## src/rtl/i2c_seq_pkg.sv

```systemverilog
// i2c_seq_pkg
// Shared definitions for the I2C command sequencer slice.
//   seq_state_t            : sequencer FSM states (S_IDLE..S_RESP)
//   CMD_W                  : width of one queued command entry
//   cmd_t                  : packed command entry {rw, addr[6:0], data[7:0]}
//   DEFAULT_TIMEOUT_CYCLES : default abort limit for S_ISSUE / S_WAIT
//   DEFAULT_FIFO_DEPTH     : default command FIFO depth
//   pack_cmd()             : builds a command entry from its fields
package i2c_seq_pkg;

  typedef enum logic [1:0] {
    S_IDLE  = 2'd0,
    S_ISSUE = 2'd1,
    S_WAIT  = 2'd2,
    S_RESP  = 2'd3
  } seq_state_t;

  localparam int CMD_W                  = 16;
  localparam int DEFAULT_TIMEOUT_CYCLES = 1024;
  localparam int DEFAULT_FIFO_DEPTH     = 4;

  typedef struct packed {
    logic       rw;
    logic [6:0] addr;
    logic [7:0] data;
  } cmd_t;

  function automatic cmd_t pack_cmd(input logic rw, input logic [6:0] addr, input logic [7:0] data);
    cmd_t c;
    c.rw   = rw;
    c.addr = addr;
    c.data = data;
    return c;
  endfunction

endpackage

```

## src/rtl/i2c_cmd_fifo.sv

```systemverilog
// i2c_cmd_fifo
// Small synchronous FIFO holding queued I2C commands.
// Ports:
//   clk, rst  : clock, asynchronous active-high reset (empties the FIFO)
//   i_push    : write i_wdata (ignored when full)
//   i_wdata   : entry to write
//   i_pop     : drop the head entry (ignored when empty)
//   o_rdata   : current head entry (valid when not empty)
//   o_full    : no free entries
//   o_empty   : no stored entries
//   o_count   : occupancy, 0..DEPTH
module i2c_cmd_fifo
  import i2c_seq_pkg::*;
#(
  parameter int DEPTH = DEFAULT_FIFO_DEPTH,
  parameter int WIDTH = CMD_W
) (
  input  logic                     clk,
  input  logic                     rst,
  input  logic                     i_push,
  input  logic [WIDTH-1:0]         i_wdata,
  input  logic                     i_pop,
  output logic [WIDTH-1:0]         o_rdata,
  output logic                     o_full,
  output logic                     o_empty,
  output logic [$clog2(DEPTH):0]   o_count
);

  localparam int AW = $clog2(DEPTH);

  logic [WIDTH-1:0] r_mem [DEPTH];
  logic [AW-1:0]    r_wrPtr;
  logic [AW-1:0]    r_rdPtr;
  logic [AW:0]      r_count;
  logic             w_doPush;
  logic             w_doPop;

  assign o_full   = (r_count == (AW+1)'(DEPTH));
  assign o_empty  = (r_count == '0);
  assign w_doPush = i_push & ~o_full;
  assign w_doPop  = i_pop & ~o_empty;
  assign o_rdata  = r_mem[r_rdPtr];
  assign o_count  = r_count;

  // Storage array; contents need no reset because the count gates every read.
  always_ff @(posedge clk) begin
    if (w_doPush) begin
      r_mem[r_wrPtr] <= i_wdata;
    end
  end

  // Pointers wrap naturally since DEPTH is a power of two. A push and pop
  // in the same cycle move both pointers and leave the count alone.
  always_ff @(posedge clk or posedge rst) begin
    if (rst) begin
      r_wrPtr <= '0;
      r_rdPtr <= '0;
      r_count <= '0;
    end else begin
      if (w_doPush) begin
        r_wrPtr <= r_wrPtr + 1'b1;
      end
      if (w_doPop) begin
        r_rdPtr <= r_rdPtr + 1'b1;
      end
      case ({w_doPush, w_doPop})
        2'b10:   r_count <= r_count + 1'b1;
        2'b01:   r_count <= r_count - 1'b1;
        default: r_count <= r_count;
      endcase
    end
  end

endmodule

```

## src/rtl/i2c_cmd_sequencer.sv

```systemverilog
// i2c_cmd_sequencer
// Front-end that queues single-byte I2C commands and feeds them one at a time
// to the byte-level I2C master over its enable/ready handshake, returning one
// response (read byte or timeout flag) per command.
// Ports:
//   clk, rst                       : clock, asynchronous active-high reset
//   i_cmd_valid/o_cmd_ready        : command handshake (ready = FIFO not full)
//   i_cmd_addr/i_cmd_rw/i_cmd_data : command fields
//   o_rsp_valid/i_rsp_ready        : response handshake
//   o_rsp_data/o_rsp_rw/o_rsp_timeout : response fields, held while pending
//   o_m_addr/o_m_data/o_m_rw/o_m_enable : drive to the controller
//   i_m_ready/i_m_rdata            : status/read data from the controller
//   o_busy                         : work queued or in progress
module i2c_cmd_sequencer
  import i2c_seq_pkg::*;
#(
  parameter int FIFO_DEPTH     = DEFAULT_FIFO_DEPTH,
  parameter int TIMEOUT_CYCLES = DEFAULT_TIMEOUT_CYCLES
) (
  input  logic       clk,
  input  logic       rst,
  input  logic       i_cmd_valid,
  output logic       o_cmd_ready,
  input  logic [6:0] i_cmd_addr,
  input  logic       i_cmd_rw,
  input  logic [7:0] i_cmd_data,
  output logic       o_rsp_valid,
  input  logic       i_rsp_ready,
  output logic [7:0] o_rsp_data,
  output logic       o_rsp_rw,
  output logic       o_rsp_timeout,
  output logic [6:0] o_m_addr,
  output logic [7:0] o_m_data,
  output logic       o_m_rw,
  output logic       o_m_enable,
  input  logic       i_m_ready,
  input  logic [7:0] i_m_rdata,
  output logic       o_busy
);

  localparam int              TW       = $clog2(TIMEOUT_CYCLES);
  localparam logic [TW-1:0]   TMO_LAST = TW'(TIMEOUT_CYCLES - 1);

  seq_state_t                    r_state;
  seq_state_t                    w_nextState;
  logic [TW-1:0]                 r_tmoCount;
  logic                          w_tmoHit;
  logic                          w_tmoClear;
  logic                          w_push;
  logic                          w_pop;
  logic                          w_fifoFull;
  logic                          w_fifoEmpty;
  logic [$clog2(FIFO_DEPTH):0]   w_fifoCount;
  logic [CMD_W-1:0]              w_headBits;
  cmd_t                          w_head;
  cmd_t                          w_newCmd;
  logic [6:0]                    r_mAddr;
  logic [7:0]                    r_mData;
  logic                          r_mRw;
  logic                          w_rspLoad;
  logic                          w_rspTimeout;
  logic [7:0]                    w_rspData;
  logic [7:0]                    r_rspData;
  logic                          r_rspRw;
  logic                          r_rspTimeout;

  // Ready is forced low while reset is held so nothing is accepted then.
  assign o_cmd_ready = ~rst & ~w_fifoFull;
  assign w_push      = i_cmd_valid & o_cmd_ready;
  assign w_newCmd    = pack_cmd(i_cmd_rw, i_cmd_addr, i_cmd_data);
  assign w_head      = cmd_t'(w_headBits);

  i2c_cmd_fifo #(
    .DEPTH (FIFO_DEPTH),
    .WIDTH (CMD_W)
  ) u_fifo (
    .clk     (clk),
    .rst     (rst),
    .i_push  (w_push),
    .i_wdata (w_newCmd),
    .i_pop   (w_pop),
    .o_rdata (w_headBits),
    .o_full  (w_fifoFull),
    .o_empty (w_fifoEmpty),
    .o_count (w_fifoCount)
  );

  assign w_tmoHit = (r_tmoCount == TMO_LAST);

  // State register.
  always_ff @(posedge clk or posedge rst) begin
    if (rst) begin
      r_state <= S_IDLE;
    end else begin
      r_state <= w_nextState;
    end
  end

  // Next-state and control decode. A pop only happens from S_IDLE with the
  // controller reporting ready, so a controller still finishing its STOP holds
  // the queue. Leaving enable low in S_WAIT makes the controller end every
  // transaction with a STOP. A controller response in the same cycle as the
  // timeout wins over the abort.
  always_comb begin
    w_nextState  = r_state;
    w_pop        = 1'b0;
    w_tmoClear   = 1'b0;
    w_rspLoad    = 1'b0;
    w_rspTimeout = 1'b0;
    w_rspData    = 8'h00;
    case (r_state)
      S_IDLE: begin
        if (!w_fifoEmpty && i_m_ready) begin
          w_pop       = 1'b1;
          w_tmoClear  = 1'b1;
          w_nextState = S_ISSUE;
        end
      end
      S_ISSUE: begin
        if (!i_m_ready) begin
          w_tmoClear  = 1'b1;
          w_nextState = S_WAIT;
        end else if (w_tmoHit) begin
          w_rspLoad    = 1'b1;
          w_rspTimeout = 1'b1;
          w_nextState  = S_RESP;
        end
      end
      S_WAIT: begin
        if (i_m_ready) begin
          w_rspLoad   = 1'b1;
          w_rspData   = r_mRw ? i_m_rdata : 8'h00;
          w_nextState = S_RESP;
        end else if (w_tmoHit) begin
          w_rspLoad    = 1'b1;
          w_rspTimeout = 1'b1;
          w_nextState  = S_RESP;
        end
      end
      S_RESP: begin
        if (i_rsp_ready) begin
          w_nextState = S_IDLE;
        end
      end
      default: begin
        w_nextState = S_IDLE;
      end
    endcase
  end

  // Timeout counter: restarted on entry to S_ISSUE and S_WAIT, counting every
  // cycle spent in either; the abort fires on the edge where it reads
  // TIMEOUT_CYCLES-1, giving exactly TIMEOUT_CYCLES cycles in the state.
  always_ff @(posedge clk or posedge rst) begin
    if (rst) begin
      r_tmoCount <= '0;
    end else if (w_tmoClear) begin
      r_tmoCount <= '0;
    end else if (r_state == S_ISSUE || r_state == S_WAIT) begin
      r_tmoCount <= r_tmoCount + 1'b1;
    end
  end

  // Controller command registers, loaded from the FIFO head at the pop.
  always_ff @(posedge clk or posedge rst) begin
    if (rst) begin
      r_mAddr <= 7'h00;
      r_mData <= 8'h00;
      r_mRw   <= 1'b0;
    end else if (w_pop) begin
      r_mAddr <= w_head.addr;
      r_mData <= w_head.data;
      r_mRw   <= w_head.rw;
    end
  end

  // Response register, loaded only on entry to S_RESP so it stays stable
  // for as long as the response waits to be consumed.
  always_ff @(posedge clk or posedge rst) begin
    if (rst) begin
      r_rspData    <= 8'h00;
      r_rspRw      <= 1'b0;
      r_rspTimeout <= 1'b0;
    end else if (w_rspLoad) begin
      r_rspData    <= w_rspData;
      r_rspRw      <= r_mRw;
      r_rspTimeout <= w_rspTimeout;
    end
  end

  assign o_m_addr      = r_mAddr;
  assign o_m_data      = r_mData;
  assign o_m_rw        = r_mRw;
  assign o_m_enable    = (r_state == S_ISSUE);
  assign o_rsp_valid   = (r_state == S_RESP);
  assign o_rsp_data    = r_rspData;
  assign o_rsp_rw      = r_rspRw;
  assign o_rsp_timeout = r_rspTimeout;
  assign o_busy        = (w_fifoCount != '0) | (r_state != S_IDLE);

endmodule
```

## config.mk

```make
export PLATFORM = asap7
export DESIGN_NAME = i2c_cmd_sequencer
export DESIGN_NICKNAME = d
export VERILOG_FILES = /design/src/rtl/i2c_seq_pkg.sv /design/src/rtl/i2c_cmd_fifo.sv /design/src/rtl/i2c_cmd_sequencer.sv
export SDC_FILE = /design/constraint.sdc
export NUM_CORES = 1
export LEC_CHECK = 0
export BUFFER_PORTS_ARGS = -buffer_cell BUFx4_ASAP7_75t_R
export CAP_MARGIN = 20
export CORE_MARGIN = 1
export CORE_UTILIZATION = 37
export CORNER = BC
export CTS_BUF_LIST = BUFx4_ASAP7_75t_R BUFx8_ASAP7_75t_R
export CTS_CLUSTER_SIZE = 8
export DETAILED_ROUTE_END_ITERATION = 8
export SETUP_SLACK_MARGIN = 15.0
export SLEW_MARGIN = 20
export SYNTH_ARGS = -nofsm -noshare
export SYNTH_HDL_FRONTEND = slang
export SYNTH_SLANG_ARGS = --single-unit
```

## constraint.sdc

```tcl
# times in ps, capacitances in fF
create_clock -name clk -period 480 [get_ports clk]
set_clock_uncertainty 15 [all_clocks]
set_input_delay 24 -clock clk [delete_from_list [all_inputs] [get_ports clk]]
set_output_delay 24 -clock clk [all_outputs]
set_load 0.5 [all_outputs]
```

==> out/summary.txt, run 1 <==
Worst Setup End Kind -> flop
Share of layout cells above drive strength 1 -> 32.0%
Post-Syn Instances -> 601
CTS max path bufs -> 2
Inst Count DP -> 769
M3 Use GR -> 15.8%
Clock Sinks -> 109
Filler cells -> 1093
Peak Freq -> 3550 MHz
Global-route wire length before repair -> 2780 um
Clock tree from TritonCTS -> done
Io pins -> 59
Yosys warns -> 1
Slew headroom -> 41.4%
RSZ-0062 raised after global routing -> false
# H-tree levels -> 3
Vias in the first global route -> 5624
Synth cell types -> 38
Die area -> 275 um2
P per Cell Area -> 18400 nW/um2
Reg clk slew, reported paths -> 25 ps
Non-filler cells in the finished layout -> 847
Sum of negative setup slack -> 0 ps
Chip Width -> 16.6 um
Final Max Tran Viols -> 0
Grt peak-use layer -> M2
Via count -> 5987
Critical path class -> reg2reg
Hold Crit Class -> in2reg
Worst Path Max Fanout -> 26
CTS Root Cell -> BUFx4
Largest net degree at the start of global routing -> 53
Tmin final -> 281 ps
Area contributors post-synth -> DFFHQNx1, DFFASRHQNx1, OA21x2
CP Cell Sequence -> INVx1, OR3x1, OA21x2, XNOR2x2
Num rows -> 53
Final setup viols -> 0
Post-layout nets -> 765
Total wire length -> 1740 um
Initial DRC Count -> 128
Core area -> 208 um2
Post-synth ARST share -> 41.3%
TritonCTS Buffers -> 9
Synth Register Bits -> 109
Yosys top cell area share -> 23.7%
Antenna diodes -> 0
Max stage delay cell, worst path -> DFFASRHQNx1
Vias per cell -> 7.07
Total GRT Usage -> 7.71%
Setup bufs post-CTS -> 0
Worst Path Arrival -> 307 ps
Critical Path RT -> 506 ps
Final hold violation count -> 0
Syn avg cell area -> 0.131 um2
Worst skew pair latency -> 52 ps
Period utilisation layout -> 58.6%
M4 Use GR -> 1.87%
Post-DRT Antenna Nets -> 0
HPWL Detailed -> 1070 um
Pre-Repair DR Iteration Count -> 4
IO buf count -> 58
Post-Syn Area -> 78.6 um2
Status -> complete, no violations
M2 GRT Util -> 18.2%
Total grt overflow -> 0
Chip Height -> 16.6 um
Initial Utilization -> 37.8%
Sequential area share after synthesis -> 45.4%
Wire length per cell -> 2.06 um
Routability Congestion -> 0.553
Worst Setup Start Kind -> flop
Total of max-cap violations -> 0
Area growth syn-to-layout -> 18.5%
Max VDD drop -> 0.00369 V
Leakage -> 48.3 nW
Top_reg_cell synth -> DFFHQNx1
Cell accounting for the most synthesized area -> DFFHQNx1
Transition time of the tightest slew-check pin -> 188 ps
DRC violations left -> 0
CP peak stage delay -> 79 ps
-- metrics by stage --
step / util (%) / setup slack [ps] / cell area (um2) / hold slack, ps / power (W)
6_report: 44.8 / 199 / 93.1 / 6.09 / 0.00171
5_1_grt: 44.8 / 190 / 93.1 / 3.85 / 0.00177
4_1_cts: 44.8 / 197 / 93.1 / 4.06 / 0.00171
3_5_place_dp: 41.5 / 198 / 86.3 / 26.2 / 0.00151
3_3_place_gp: 41.5 / 202 / 86.3 / 26.2 / 0.00150
2_1_floorplan: - / 248 / 80.5 / 11.0 / 0.00138
-- flip-flops by register name, indices dropped and copies added, names as in the netlist --
register,cells
u_fifo.r_mem,64
o_rsp_rw,1
o_rsp_timeout,1
o_m_addr,7
o_m_rw,1
r_state,2
u_fifo.r_wrPtr,2
r_tmoCount,10
o_m_data,8
o_rsp_data,8
u_fifo.o_count,3
u_fifo.r_rdPtr,2
-- power by group --
group | internal [W] | switching (W)
logic | 0.000433 | 0.000379
registers | 0.000591 | 0.000116
clock network | 0.0000622 | 0.000129
total | 0.00109 | 0.000625
-- logic make-up after synthesis --
| logic type | count (synthesis) | share of synthesized area [%] |
|---|---|---|
| AO/OA/AOI/OAI | 159 | 21.6 |
| buffers and inverters | 157 | 10.9 |
| flip-flops | 109 | 45.4 |
| XOR/XNOR | 8 | 1.63 |
| adder cells (fa/ha/maj) | 1 | 0.167 |
| AND/OR/NAND/NOR | 166 | 20.2 |
| other | 1 | 0.0556 |
-- placed cells by master, fill, tap and decap left out, types with 2 or more instances in the layout --
cell,count
NAND2x1,38
AND3x1,13
OR3x1,14
OR2x2,4
DFFHQNx1,64
DFFASRHQNx1,45
BUFx3,4
AO32x1,17
AND2x2,9
OR4x1,23
AO22x1,8
INVx1,112
OA211x2,15
NOR2x1,8
TIEHIx1,45
AND4x1,48
CKINVDCx6p67,2
XNOR2x2,7
OR3x2,4
AO21x1,53
BUFx4,68
BUFx2,62
OA21x2,49
AO221x1,11
-- cell type report --
type                            instances  area (um2)  area share (%)
Timing Repair Buffer                  124        10.8            11.6
Clock inverter                          6        1.30            1.39
Sequential cell                       109        35.7            38.4
Tie cell                               45        1.97            2.11
Tap cell                              106        3.09            3.32
Clock buffer                           10        1.02            1.10
Multi-Input combinational cell        334        34.3            36.8
Inverter                              113        4.96            5.32
-- cell usage after synthesis (9+ instances only) --
cell	n
AO221x1	11
BUFx2	32
AND2x2	9
OA21x2	49
OA211x2	15
NAND2x1	38
AO32x1	17
OR3x1	14
DFFASRHQNx1	45
OR4x1	23
AO21x1	53
DFFHQNx1	64
AND4x1	48
INVx1	112
AND3x1	13
-- repair_timing --
action                                  in CTS  in global routing
endpoints found under the setup margin       0                  0
gates resized for setup                      0                  0
endpoints found under the hold margin      107                  0
hold buffers                                62                  0
-- metal layers --
metal	part of all wire, %	vias to the layer above	wire (um)
M1	-	2297	-
M2	42	3360	733
M3	49	300	860
M4	6.8	30	118
M5	1.7	0	30
M6	0	0	0
M7	0	-	0
-- worst max-delay path, delay by kind of cell, from the launching register on --
family	cells	cell delay, ps
AND/OR/NAND/NOR	1	77
flip-flops	1	79
XOR/XNOR	1	21
AO/OA/AOI/OAI	1	36
buffers and inverters	1	43
-- worst paths after layout --
kind                                     from            endpoint  slack [ps]  cells past startpoint
worst max register to register     r_state[0]   u_fifo.o_count[2]         199                      4
worst min-delay path            i_cmd_data[7]  u_fifo.r_mem[3][7]           6                      4
min in group asynchronous                 rst   u_fifo.o_count[1]           9                      4
worst min register to register  o_rsp_timeout       o_rsp_timeout          26                      1
worst max-delay path               r_state[0]   u_fifo.o_count[2]         199                      4
max in group asynchronous                 rst   u_fifo.r_rdPtr[1]         417                      4
Note: power is estimated with default switching activity, not from simulation.
==> run 2, diff against run 1 <==
clock period = 280 ps   (was 480 ps; I/O delays follow)
==> out/summary.txt, run 2 (synthesis results as in run 1) <==
Vias in the first global route -> 5591 (-0.59%)
M3 Use GR -> 15.0% (-0.73 points)
Total wire length -> 1730 um (-0.80%)
Chip Width -> 16.6 um (unchanged)
Via count -> 6071 (+1.4%)
Grt peak-use layer -> M2
Antenna diodes -> 0 (unchanged)
Leading cell types in the layout, fill and taps excluded -> INVx1, BUFx2, BUFx4
Filler cells -> 1061 (-2.9%)
Pre-CTS WS -> 52.5 ps (-146 ps)
Core area -> 208 um2 (unchanged)
Most common cell after layout, fill and taps aside -> INVx1
Global-route wire length before repair -> 2780 um (+0.11%)
Max reg flops -> 64 (unchanged)
CTS max path bufs -> 2 (unchanged)
TritonCTS Buffers -> 9 (unchanged)
Multi-input gate area -> 34.3 um2 (unchanged)
Routability Congestion -> 0.553 (about the same)
Pre-Repair DR Iteration Count -> 4 (unchanged)
Non-filler cells in the finished layout -> 871 (+2.8%)
Num rows -> 53 (unchanged)
Area growth syn-to-layout -> 20.2%
Hold Crit Class -> in2reg
Sum of negative setup slack -> 0 ps (unchanged)
Share of layout cells above drive strength 1 -> 34.1% (+2.1 points)
Leakage -> 49.9 nW (+3.2%)
Total grt overflow -> 0 (unchanged)
Final hold violation count -> 0 (unchanged)
RSZ-0062 raised after global routing -> false
M4 Use GR -> 1.53% (-0.34 points)
M2 GRT Util -> 18.8% (+0.57 points)
Hold WS -> 1.99 ps (-4.09 ps)
Wire length per cell -> 1.99 um (-3.5%)
# H-tree levels -> 3 (unchanged)
Period utilisation layout -> 87.7% (+29 points)
Reg clk slew, reported paths -> 24 ps (about the same)
P per Cell Area -> 31300 nW/um2 (+71%)
Final setup viols -> 0 (unchanged)
Critical path class -> reg2reg
FF/Latch Area -> 35.7 um2 (unchanged)
Reg with most FFs -> u_fifo.r_mem
Worst Path Arrival -> 278 ps (-30 ps)
Worst Setup Start Kind -> flop
Final worst setup slack -> 34.5 ps (-164 ps)
IO buf count -> 58 (unchanged)
HPWL Detailed -> 1100 um (+2.6%)
Placed Instance Area -> 87.4 um2 (+1.3%)
Clock Sinks -> 109 (unchanged)
Initial DRC Count -> 143 (+12%)
Post-layout nets -> 789 (+3.1%)
Die area -> 275 um2 (unchanged)
Largest net degree at the start of global routing -> 52 (-1.9%)
Slew headroom -> 61.0% (+20 points)
Vias per cell -> 6.97 (-1.4%)
Worst skew pair latency -> 51 ps (about the same)
Total GRT Usage -> 7.63% (-0.075 points)
Chip Height -> 16.6 um (unchanged)
Initial Utilization -> 37.8% (unchanged)
Io pins -> 59 (unchanged)
Critical Path RT -> 312 ps (-194 ps)
Worst Setup End Kind -> flop
Post-DRT Antenna Nets -> 0 (unchanged)
Worst Path Max Fanout -> 11 (-58%)
Clock tree from TritonCTS -> done
Top Registers -> u_fifo.r_mem x64, r_tmoCount x10
Total of max-cap violations -> 0 (unchanged)
Tmin final -> 245 ps (-36.0 ps)
Final Max Tran Viols -> 0 (unchanged)
DRC violations left -> 0 (unchanged)
Peak Freq -> 4070 MHz (+15%)
Inst Count DP -> 781 (+1.6%)
CTS Root Cell -> BUFx4
Max VDD drop -> 0.00781 V (+110%)
Post-route cell area -> 94.5 um2 (+1.5%)
Transition time of the tightest slew-check pin -> 125 ps (-62.8 ps)
Status -> complete, no violations
## run 2: path summary, 6_finish.rpt
check	startpoint	cells after the start	end	slack, ps
setup / recovery	r_tmoCount[0]	5	o_rsp_data[2]	35
hold / removal	i_cmd_addr[0]	5	u_fifo.r_mem[2][8]	2
setup reg to reg	r_tmoCount[0]	5	o_rsp_data[2]	35
hold reg to reg	o_rsp_timeout	1	o_rsp_timeout	27
max in group asynchronous	rst	5	o_m_addr[5]	209
min in group asynchronous	rst	5	u_fifo.o_count[2]	10
## run 2: timing repair
| action | CTS | global route |
|---|---|---|
| hold buffers | 74 | 0 |
| setup buffers | 0 | 0 |
| resized for setup | 0 | 0 |
| endpoints found under the hold margin | 123 | 0 |
## run 2: area by class of cell
| cell class | count | area share, % |
|---|---|---|
| tie | 45 | 2.08 |
| clock buffer | 12 | 1.45 |
| tap | 106 | 3.27 |
| timing repair buffer | 148 | 13.5 |
| inverter | 113 | 5.25 |
| clock inverter | 4 | 0.339 |
| multi-input combinational | 334 | 36.3 |
| sequential | 109 | 37.8 |
## run 2: report_power, final
group          leakage (nW)  switching, W  internal [W]
Clock                  1.29      0.000197      0.000127
Sequential             14.9      0.000157       0.00101
Combinational          33.7      0.000701      0.000767
## run 2: through the flow
| stage | power (W) | utilization (%) |
|---|---|---|
| 4_1_cts | 0.00297 | 45.5 |
| 3_5_place_dp | 0.00261 | 42.0 |
| 6_report | 0.00296 | 45.5 |
| 2_1_floorplan | 0.00236 | - |
| 5_1_grt | 0.00306 | 45.5 |
| 3_3_place_gp | 0.00259 | 42.0 |
## run 2: critical path, stage by stage, from the launching register on
cell and delay [ps]:
DFFASRHQNx1 56, OR4x1 53, OR2x2 27, OR5x2 47, AO32x1 27, BUFx2 14
## run 2: routing by layer
metal  up-vias  wire length, um
M7           -                0
M6           0                0
M5           0               31
M4          32              121
M3         324              836
M2        3370              740
M1        2345                -
==> run 3, diff against run 2 <==
ABC_AREA = 1   (was unset)
BUFFER_PORTS_ARGS = unset   (was -buffer_cell BUFx4_ASAP7_75t_R)
CORE_MARGIN = 1.2   (was 1)
DONT_BUFFER_PORTS = 1   (was unset)
==> out/summary.txt, run 3 <==
Status -> finished, violations left
Failing checks -> negative hold slack
Tmin final -> 256 ps (+10.7 ps)
Vias per cell -> 5.90 (-15%)
CP top delay family -> simple AND/OR/NAND/NOR gates
Post-DRT Antenna Nets -> 0 (unchanged)
Initial Utilization -> 37.9% (+0.078 points)
Core area -> 207 um2 (-0.37%)
Top_reg_cell synth -> DFFHQNx1
Area contributors post-synth -> DFFHQNx1, DFFASRHQNx1, OAI21x1
Post-Syn Area -> 78.5 um2 (-0.17%)
Total wire length -> 1480 um (-15%)
Synth Register Bits -> 109 (unchanged)
HPWL Detailed -> 998 um (-9.4%)
Antenna diodes -> 0 (unchanged)
Total of max-cap violations -> 0 (unchanged)
Critical path class -> reg2reg
Final Max Tran Viols -> 0 (unchanged)
Area growth syn-to-layout -> 23.8%
Transition time of the tightest slew-check pin -> 109 ps (-15.9 ps)
Final worst setup slack -> 23.9 ps (-10.7 ps)
Max VDD drop -> 0.00621 V (-21%)
CTS max path bufs -> 2 (unchanged)
Final Power -> 0.00293 W (-1.1%)
Most frequent CP cell -> OAI21x1
Chip Height -> 17.0 um (+2.3%)
Post-synth ARST share -> 41.3% (unchanged)
Yosys top cell area share -> 23.8% (+0.040 points)
Clock Sinks -> 109 (unchanged)
Clock tree from TritonCTS -> done
Die area -> 288 um2 (+4.7%)
Worst Setup Start Kind -> flop
Total GRT Usage -> 6.40% (-1.2 points)
Pre-Repair DR Iteration Count -> 2 (-2)
Worst Path Arrival -> 281 ps (+4 ps)
Post-CTS sizing -> 0 (unchanged)
Period utilisation layout -> 91.5% (+3.8 points)
Critical Path RT -> 305 ps (-7 ps)
CTS Root Cell -> BUFx4
Worst Setup End Kind -> flop
Worst skew pair latency -> 53 ps (+2 ps)
Leading cell types in the layout, fill and taps excluded -> BUFx2, OAI21x1, NAND2x1
Bufs and invs on worst path -> 3 (+2)
CP Cell Sequence -> NAND2x2, OAI21x1, NOR2x2, BUFx3, AND3x1, BUFx6f, NAND2x1, BUFx2, OAI21x1
Initial DRC Count -> 40 (-72%)
Top Registers -> u_fifo.r_mem x64, r_tmoCount x10
Reg clk slew, reported paths -> 25 ps (about the same)
P per Cell Area -> 30100 nW/um2 (-3.8%)
Io pins -> 59 (unchanged)
Yosys warns -> 1 (unchanged)
Post-layout nets -> 812 (+2.9%)
Num rows -> 53 (unchanged)
Wire length per cell -> 1.65 um (-17%)
Max reg flops -> 64 (unchanged)
Reg with most FFs -> u_fifo.r_mem
Filler cells -> 1062 (+0.094%)
Hold Crit Class -> in2async
Final setup viols -> 0 (unchanged)
IO buf count -> 0 (-100%)
Sum of negative setup slack -> 0 ps (unchanged)
Leakage -> 52.3 nW (+4.9%)
Cell accounting for the most synthesized area -> DFFHQNx1
Routability Congestion -> 0.516 (-6.6%)
Vias in the first global route -> 4955 (-11%)
Sequential area share after synthesis -> 45.5% (+0.076 points)
Largest net degree at the start of global routing -> 47 (-9.6%)
Post-synth top cells -> OAI21x1, NAND2x1, DFFHQNx1, INVx1, AO21x1
Post-Syn Instances -> 570 (-5.2%)
Most common cell after layout, fill and taps aside -> BUFx2
Chip Width -> 17.0 um (+2.3%)
DRC violations left -> 0 (unchanged)
Max stage delay cell, worst path -> DFFASRHQNx1
Syn avg cell area -> 0.138 um2 (+5.3%)
Total grt overflow -> 0 (unchanged)
Final hold violation count -> 2 (+2)
TritonCTS Buffers -> 9 (unchanged)
Synth cell types -> 27 (-29%)
Peak Freq -> 3900 MHz (-4.2%)
Global-route wire length before repair -> 2390 um (-14%)
Hold WS -> -0.227 ps (-2.22 ps)
Via count -> 5273 (-13%)
Inst Count DP -> 703 (-10%)
CP peak stage delay -> 63 ps (+6 ps)
# H-tree levels -> 3 (unchanged)
Share of layout cells above drive strength 1 -> 32.0% (-2.1 points)
Worst Path Max Fanout -> 32 (+21)
Non-filler cells in the finished layout -> 894 (+2.6%)
Top-count cell post-synth -> OAI21x1
RSZ-0062 raised after global routing -> false
Slew headroom -> 65.9% (+5.0 points)
Pre-CTS WS -> 37.3 ps (-15.2 ps)
run 3: changes by cell type after synthesis, sizes merged, moves of 23 or more:
cell / previous run / this run
OAI21: 1 / 100
OR4: 23 / 0
AND4: 48 / 0
OA21: 49 / 14
NOR2: 8 / 46
NAND2: 38 / 98
INV: 113 / 65
run 3: cell families after synthesis:
kind of cell    count (synthesis)  synth area share (%)
flops                         109                  45.5
buf+inv                        95                  7.38
compound gates                178                  24.2
other cells                     1                0.0557
simple gates                  181                  21.7
xor+xnor                        6                  1.23
run 3: routing by layer:
layer	vias up	track usage, %	routed length, um
M7	-	0	0
M2	2894	15.1	623
M5	0	1.51	28
M4	29	1.77	91
M3	154	12.8	734
M6	0	0	0
M1	2196	-	-
run 3: worst paths after layout:
kind / from / to / slack (ps) / depth (start not counted)
min reg2reg: u_fifo.r_mem[2][7] / u_fifo.r_mem[2][7] / 20 / 1
max reg2reg: u_fifo.o_count[0] / u_fifo.r_mem[2][10] / 24 / 9
min: rst / r_tmoCount[1] / -0.2 / 5
max in group asynchronous: rst / o_rsp_rw / 218 / 5
min in group clk: i_cmd_addr[6] / u_fifo.r_mem[0][14] / 3 / 6
max: u_fifo.o_count[0] / u_fifo.r_mem[2][10] / 24 / 9
run 3: cell type report:
type / instances / area, um2 / share of cell area, %
flip-flops and latches: 109 / 35.7 / 36.8
well taps: 106 / 3.09 / 3.18
inverters: 65 / 2.87 / 2.96
clock buffers: 9 / 0.919 / 0.945
clock inverters: 7 / 1.41 / 1.46
multi-input cells: 365 / 36.9 / 38.0
tie cells: 45 / 1.97 / 2.03
repair buffers: 188 / 14.3 / 14.7
run 3: metrics by stage:
step                      hold slack [ps]  util, %  area [um2]
after floorplan                      1.49        -        80.4
after global placement               2.00     39.6        82.0
after detailed placement             2.43     39.6        82.0
after CTS                           -20.1     45.9        95.1
after global routing                 2.06     46.9        97.2
final                              -0.227     46.9        97.2
run 3: worst reg2reg max path: cells and delay by family (launching register included):
family	cells	stage delay (ps)
AND/OR/NAND/NOR	4	85
flip-flops	1	63
buffers and inverters	3	62
AO/OA/AOI/OAI	2	20
run 3: power by group:
| group | switching [W] | total, W | internal [W] |
|---|---|---|---|
| clock | 0.000236 | 0.000343 | 0.000108 |
| combinational | 0.000659 | 0.00129 | 0.000632 |
| sequential | 0.000249 | 0.00129 | 0.00105 |
| total | 0.00114 | 0.00293 | 0.00179 |
run 3: what timing repair did:
item | 4_1_cts | 5_1_grt
setup endpoints to repair | 0 | 6
hold buffers | 148 | 21
endpoints found under the hold margin | 142 | 57
setup buffers | 0 | 6
